File: src/rtl/axis_pkt_arbiter_pkg.sv
// Shared types for the packet arbiter: FSM state encoding and ownership helpers.
package axis_pkt_arbiter_pkg;

  typedef enum logic [1:0] {
    IDLE = 2'd0,
    OWN0 = 2'd1,
    OWN1 = 2'd2
  } arb_state_t;

  localparam int NUM_SRC = 2;

endpackage

File: src/rtl/axis_skid_reg.sv
// Two-entry registered output stage: an output register plus one skid entry,
// with a registered ready so no combinational path runs from sink to source.
module axis_skid_reg #(
  parameter int W = 513
) (
  input  logic         clk,
  input  logic         resetn,
  input  logic [W-1:0] wr_data,
  input  logic         wr_valid,
  output logic         wr_ready,
  output logic [W-1:0] rd_data,
  output logic         rd_valid,
  input  logic         rd_ready
);

  logic [W-1:0] out_data_reg, out_data_next;
  logic         out_valid_reg, out_valid_next;
  logic [W-1:0] skid_data_reg, skid_data_next;
  logic         skid_valid_reg, skid_valid_next;
  logic         ready_reg;
  logic         push, pop;

  always_comb begin
    push            = wr_valid & ready_reg;
    pop             = out_valid_reg & rd_ready;
    out_data_next   = out_data_reg;
    out_valid_next  = out_valid_reg;
    skid_data_next  = skid_data_reg;
    skid_valid_next = skid_valid_reg;
    // push only happens with the skid entry empty, since ready mirrors it
    if (push) begin
      if (!out_valid_reg || pop) begin
        out_data_next  = wr_data;
        out_valid_next = 1'b1;
      end else begin
        skid_data_next  = wr_data;
        skid_valid_next = 1'b1;
      end
    end else if (pop) begin
      if (skid_valid_reg) begin
        out_data_next   = skid_data_reg;
        skid_valid_next = 1'b0;
      end else begin
        out_valid_next = 1'b0;
      end
    end
  end

  always_ff @(posedge clk or negedge resetn) begin
    if (!resetn) begin
      out_data_reg   <= '0;
      out_valid_reg  <= 1'b0;
      skid_data_reg  <= '0;
      skid_valid_reg <= 1'b0;
      ready_reg      <= 1'b0;
    end else begin
      out_data_reg   <= out_data_next;
      out_valid_reg  <= out_valid_next;
      skid_data_reg  <= skid_data_next;
      skid_valid_reg <= skid_valid_next;
      ready_reg      <= ~skid_valid_next;
    end
  end

  assign wr_ready = ready_reg;
  assign rd_data  = out_data_reg;
  assign rd_valid = out_valid_reg;

endmodule

File: src/rtl/axis_pkt_arbiter.sv
// Packet-granular round-robin arbiter merging two AXI-stream sources into one
// registered output; ownership is held from first beat through tlast.
module axis_pkt_arbiter
  import axis_pkt_arbiter_pkg::*;
#(
  parameter int DW = 512,
  parameter int CW = 32
) (
  input  logic          clk,
  input  logic          resetn,
  input  logic [DW-1:0] axis0_tdata,
  input  logic          axis0_tlast,
  input  logic          axis0_tvalid,
  output logic          axis0_tready,
  input  logic [DW-1:0] axis1_tdata,
  input  logic          axis1_tlast,
  input  logic          axis1_tvalid,
  output logic          axis1_tready,
  output logic [DW-1:0] axis_out_tdata,
  output logic          axis_out_tlast,
  output logic          axis_out_tvalid,
  input  logic          axis_out_tready,
  output logic [1:0]    grant,
  output logic [CW-1:0] pkt_count0,
  output logic [CW-1:0] pkt_count1
);

  arb_state_t    state_reg;
  logic          last_reg;
  logic [1:0]    grant_reg;
  logic [CW-1:0] count0_reg, count1_reg;

  logic          skid_ready;
  logic          wr_valid;
  logic [DW:0]   wr_data;
  logic [DW:0]   rd_data;
  logic          fire0, fire1;

  always_comb begin
    axis0_tready = (state_reg == OWN0) & skid_ready;
    axis1_tready = (state_reg == OWN1) & skid_ready;
    fire0        = axis0_tvalid & axis0_tready;
    fire1        = axis1_tvalid & axis1_tready;
    wr_valid     = 1'b0;
    wr_data      = {axis0_tlast, axis0_tdata};
    case (state_reg)
      OWN0: wr_valid = axis0_tvalid;
      OWN1: begin
        wr_valid = axis1_tvalid;
        wr_data  = {axis1_tlast, axis1_tdata};
      end
      default: wr_valid = 1'b0;
    endcase
  end

  // last_reg names the input that finished most recently; the other one wins a tie
  always_ff @(posedge clk or negedge resetn) begin
    if (!resetn) begin
      state_reg  <= IDLE;
      last_reg   <= 1'b1;
      grant_reg  <= 2'b00;
      count0_reg <= '0;
      count1_reg <= '0;
    end else begin
      case (state_reg)
        IDLE: begin
          if (axis0_tvalid && (!axis1_tvalid || last_reg)) begin
            state_reg <= OWN0;
            grant_reg <= 2'b01;
          end else if (axis1_tvalid) begin
            state_reg <= OWN1;
            grant_reg <= 2'b10;
          end
        end
        OWN0: begin
          if (fire0 && axis0_tlast) begin
            state_reg  <= IDLE;
            grant_reg  <= 2'b00;
            last_reg   <= 1'b0;
            count0_reg <= count0_reg + 1'b1;
          end
        end
        OWN1: begin
          if (fire1 && axis1_tlast) begin
            state_reg  <= IDLE;
            grant_reg  <= 2'b00;
            last_reg   <= 1'b1;
            count1_reg <= count1_reg + 1'b1;
          end
        end
        default: begin
          state_reg <= IDLE;
          grant_reg <= 2'b00;
        end
      endcase
    end
  end

  axis_skid_reg #(.W(DW + 1)) u_skid (
    .clk      (clk),
    .resetn   (resetn),
    .wr_data  (wr_data),
    .wr_valid (wr_valid),
    .wr_ready (skid_ready),
    .rd_data  (rd_data),
    .rd_valid (axis_out_tvalid),
    .rd_ready (axis_out_tready)
  );

  assign axis_out_tlast = rd_data[DW];
  assign axis_out_tdata = rd_data[DW-1:0];
  assign grant          = grant_reg;
  assign pkt_count0     = count0_reg;
  assign pkt_count1     = count1_reg;

endmodule

File: config.mk
export PLATFORM = asap7
export DESIGN_NAME = axis_pkt_arbiter
export DESIGN_NICKNAME = d
export VERILOG_FILES = /design/src/rtl/axis_pkt_arbiter_pkg.sv /design/src/rtl/axis_skid_reg.sv /design/src/rtl/axis_pkt_arbiter.sv
export SDC_FILE = /design/constraint.sdc
export NUM_CORES = 2
export LEC_CHECK = 0
export BUFFER_PORTS_ARGS = -buffer_cell BUFx2_ASAP7_75t_R
export CORE_AREA = 1 1 42.9 84.9
export CORNER = BC
export CTS_CLUSTER_DIAMETER = 15
export CTS_CLUSTER_SIZE = 16
export DETAILED_ROUTE_END_ITERATION = 12
export DIE_AREA = 0 0 43.9 85.9
export MAX_ROUTING_LAYER = M5
export PLACE_DENSITY = 0.5
export SETUP_SLACK_MARGIN = 20.0
export SKIP_LAST_GASP = 1
export SYNTH_ARGS = -nofsm -noshare
export SYNTH_HDL_FRONTEND = slang
export SYNTH_SLANG_ARGS = --single-unit
File: constraint.sdc
# times in ps, capacitances in fF
create_clock -name clk -period 530 [get_ports clk]
set_clock_uncertainty 20 [all_clocks]
set_input_delay 53 -clock clk [delete_from_list [all_inputs] [get_ports clk]]
set_output_delay 53 -clock clk [all_outputs]
set_load 3 [all_outputs]
After elaboration in Yosys (flattened, before gate mapping)
Index checks and enable logic that the tools add are counted.

operators by class
  bitwise logic cells = 8
  add/sub/neg operators = 2
  reduce and logical (&&, ||, !) cells = 18
  muxes and demuxes = 21
  equality and inequality tests = 7

operators with widths
  kind                                                              count
  513-bit 2-to-1 mux                                                5
  32-bit by 1-bit adder with 32-bit output (second input constant)  2
  3-bit AND reduction                                               4
  1-bit 2-to-1 mux                                                  9
  2-bit 2-to-1 mux                                                  4
  1-bit AND                                                         6
  2-bit one-hot mux with 3 select lines                             1
  2-bit AND reduction                                               3
  2-bit nonzero test                                                3
  2-bit by 1-bit != test with 1-bit output (second input constant)  2
  2-bit != test (second input constant)                             2
  1-bit one-hot mux with 2 select lines                             2
  1-bit logical AND                                                 3
  3-bit != test (second input constant)                             1
  2-bit by 1-bit == test with 1-bit output (second input constant)  1
  2-bit == test (second input constant)                             1
  1-bit zero test                                                   2
  2-bit zero test                                                   1
  1-bit logical OR                                                  2
  1-bit inverter                                                    2

storage, ports and cells
  output and inout bits = 582
  register bits after elaboration = 1096
  bits of input ports = 1031
  word-level logic and storage cells = 65

Logic depth before layout (Yosys ltp)
  depth after elaboration = 6
  mapped depth = 11
  mapped depth without buffers = 6

By module
A second synthesis with hierarchy kept.

second synthesis, totals
  cell total of the unflattened synthesis = 7120
  area, all modules = 914.064 µm²

modules (own cells, without submodules)
  module            cells each  area an instance (µm²)  instances  sequential area each (µm²)
  axis_skid_reg     5603        762.082                 1          390.073
  axis_pkt_arbiter  1517        151.982                 1          25.398

Worst setup path after synthesis
No wires, ideal clock.

  kind = reg2reg
  start point = reg count0_reg[5], in the netlist pkt_count0[5]
  end point = reg count0_reg[31], in the netlist pkt_count0[31]
  buffers on the path = 0
  data required time = 495.3 ps
  cell stages (with the launch flop) = 7
  arrival time = 240.7 ps
  clock period less this slack = 275.4 ps
  setup time = 14.7 ps
  path slack = 254.6 ps
  path through = DFFASRHQNx1 -> OR4x1 -> OR5x1 -> OR4x2 -> OR5x1 -> OR3x1 -> XNOR2x2

between the ends
  word-level cells in the longest chain between the ends = 1

ends and longest elaborated chain
  element                                   RTL line                text
  start, declared                           axis_pkt_arbiter.sv:31  logic [CW-1:0] count0_reg, count1_reg;
  start signal, assigned                    axis_pkt_arbiter.sv:80  count0_reg <= count0_reg + 1'b1;
  32-bit by 1-bit adder with 32-bit output  axis_pkt_arbiter.sv:80

No other way between the ends.
A chain may end at the register's enable or synchronous reset.

==> key figures <==
CTS
  • Clock latency at the later pin of the worst-skew pair: 95 ps
  • Clock sinks: 1096
  • Number of CTS-inserted buffers: 79
  • CTS tree: built
  • CTS max path bufs: 3
  • CTS H-Tree Depth: 3
  • Clock-pin slew on the worst setup and hold paths: 12 ps
  • Clock root buffer: BUFx16f
  • Resized Gates After CTS: 0

Floorplanning
  • Starting density of the core: 23.90%
  • I/O pin cnt: 1613
  • DIE AREA: 3771 µm²
  • Chip Width: 43.90 µm
  • Die Y: 85.90 µm
  • Core area: 3503 µm²
  • Num rows: 310

Synthesis
  • Post-synth top area share: 49.62%
  • Top_reg_cell synth: DFFASRHQNx1
  • Adder-cell share of the synthesized area: 0%
  • Compound-Gate Fraction of Synth Area: 24.28%
  • Most common cell in the netlist: DFFASRHQNx1
  • Post-synth top area cell: DFFASRHQNx1
  • Yosys cell types: 25
  • Xor/xnor share of the synthesized area: 1.172%
  • Seq/Total Area, Yosys: 49.62%
  • Synth top area cells: DFFASRHQNx1 50%, AO21x1 11%, NAND2x1 11%
  • Synthesized area: 837.3 µm²
  • Synth top cells by count: 1096 x DFFASRHQNx1, 1032 x AO21x1, 1030 x NAND2x1
  • Post-synthesis cell count: 5975
  • Ys Warns: 1
  • Post-synthesis simple-gate area fraction: 17.35%
  • Largest family of logic cells by synthesized area: compound AO/OA/AOI/OAI gates
  • Async SR Flop Fraction: 100.0%
  • Synth Register Bits: 1096
  • Synthesized area per cell: 0.1401 µm²

Placement
  • Port buffer count: 1612
  • Gpl congestion: 0.6652
  • HPWL after detailed placement: 26.25 mm

Worst setup path
  • CP Capture Type: flop
  • CP max stage delay: 59 ps
  • Crit-path most repeated cell: BUFx2
  • Buf/Inv on CP: 7
  • Critical path launch point type: flop
  • Worst Setup Path Type: reg -> reg
  • Critical Path AT: 521 ps
  • Critical path fanouts, max: 89
  • Crit path max-delay family: buffers and inverters
  • WP data required: 597 ps
  • Critical path's slowest cell: DFFASRHQNx1
  • Crit-path cells: BUFx3 > BUFx6f > AND3x1 > BUFx2 > AO21x1 > BUFx2 > BUFx2 > BUFx2 > OA211x2 > BUFx2 > AO21x1

Route
  • # DRC: 0
  • DRT Pass-1 Iters: 4
  • Via count: 81.04k
  • WL M4: 5.316 mm
  • WL/cell: 3.104 µm
  • Final wirelength: 36.04 mm
  • Initial DRC count: 1930
  • Number of vias per cell: 6.979
  • WL M2: 13.09 mm
  • DRT antenna net count: 0
  • M3 WL: 16.71 mm

Timing
  • RSZ-0062 raised after global routing: false
  • Max Freq: 2.201 GHz
  • Final setup fails: 0
  • Setup TNS: 0 ps
  • Final min period: 454.3 ps
  • Final period util: 85.73%
  • Pins over their slew limit: 97
  • Slew headroom: -12.67%
  • Final Hold Fails: 0
  • Slew of the pin with the lowest slew margin: 360.5 ps

Finish
  • Syn-to-layout area delta: 45.61%
  • Core Util, Final: 34.80%
  • Proportion of layout cells with a drive suffix above 1: 49.76%
  • Nets: 11.86k
  • # diodes: 0

Global route
  • Vias in the first global route: 66.77k
  • First-pass GRT wire length: 47.39 mm
  • Remaining global-route overflow: 0
  • Largest net degree at the start of global routing: 145
  • GRT Total Usage: 13.72%

Status
  • Outcome: complete, but fails checks
  • Failing checks: slew limit

Pwr
  • Sequential share of power: 28.7%
  • Power Dens Cells: 17780 nW/µm²
  • Psw: 8.265 mW
  • Switching share of power: 38.14%
  • Leak pwr: 640.2 nW
  • Power consumption: 21.67 mW
  • Maximum vdd drop: 7.566 mV
  • Clock power frac: 15.3%
  • Internal power: 13.41 mW
  • Combinational share of power: 56.0%

Flow run
  • Max-cap viol count: 0

Worst hold path
  • Hold Path Class: in -> reg
## per-layer routing
layer / vias to the layer above / global-route usage, % / share of wire [%]
M3: 6297 / 20.53 / 46
M7: - / - / 0
M2: 45590 / 23.58 / 36
M6: 0 / - / 0
M5: 0 / 1.834 / 2.6
M4: 494 / 5.869 / 15
M1: 28660 / - / -
## cell type report
class	instances	area, µm²
fillers	16790	2284
well taps	776	22.63
tie cells	1096	47.94
clock buffers	83	36.19
multi-input cells	3775	358.5
clock inverters	7	0.8456
inverters	587	25.73
repair buffers	4192	311.8
flip-flops and latches	1096	415.5
## kinds of logic after synthesis
logic type	count (synthesis)
other	1
and+or+nand+nor	1649
xor gates and xnor gates	61
AOI/OAI and AO/OA	2065
DFF	1096
buffers and inverters	1103
## worst paths after layout
| kind | startpoint | end | slack (ps) | cells past startpoint |
|---|---|---|---|---|
| setup / recovery | grant[0] | u_skid.rd_data[127] | 76 | 11 |
| hold / removal | axis1_tdata[358] | u_skid.skid_data_reg[358] | 5 | 5 |
| setup reg to reg | grant[0] | u_skid.rd_data[127] | 76 | 11 |
| hold reg to reg | pkt_count1[6] | pkt_count1[6] | 23 | 1 |
| max in group asynchronous | resetn | u_skid.rd_data[396] | 200 | 8 |
| min in group asynchronous | resetn | u_skid.rd_data[506] | 27 | 5 |
## per-stage QoR
step           area, µm²  instances  worst slack [ps]  hold slack, ps
4_1_cts             1175      11020             97.94          -52.55
6_report            1219      11610             75.65           4.714
3_3_place_gp        1004       9092             134.0           22.41
2_1_floorplan      885.2       7070             254.6           7.208
3_5_place_dp        1004       9092             127.8           23.48
5_1_grt             1219      11610             78.90        0.004344
## tightest hold or removal path, delay by kind of cell
family / cells / cell delay (ps)
simple gates: 1 / 11
buf+inv: 2 / 29
compound gates: 2 / 34
## power by group through the flow
stage          Combinational [mW]  Clock, mW  Sequential [mW]
6_report                     12.1       3.32             6.22
5_1_grt                      12.6       3.44             6.29
4_1_cts                      11.8       3.38             6.22
3_5_place_dp                 10.5          0             6.28
3_3_place_gp                 10.5          0             6.28
2_1_floorplan                7.77          0             6.21
## layout by cell type, fill, tap and decap left out, types with 6 or more instances in the layout
cell	instances
DFFASRHQNx1	1096
OA21x2	514
BUFx2	4038
NAND2x1	1029
XNOR2x2	59
OR2x2	6
OR5x1	11
INVx1	585
BUFx6f	55
TIEHIx1	1096
AO21x1	1031
NOR2x1	13
AND3x1	519
BUFx24	82
OA211x2	513
BUFx3	95
OR4x1	26
OR3x1	29
## repair_timing
| action | CTS | global route |
|---|---|---|
| setup buffers | 0 | 0 |
| endpoints found under the hold margin | 1488 | 415 |
| hold buffers | 1840 | 587 |
(Power assumes the default switching activity.)
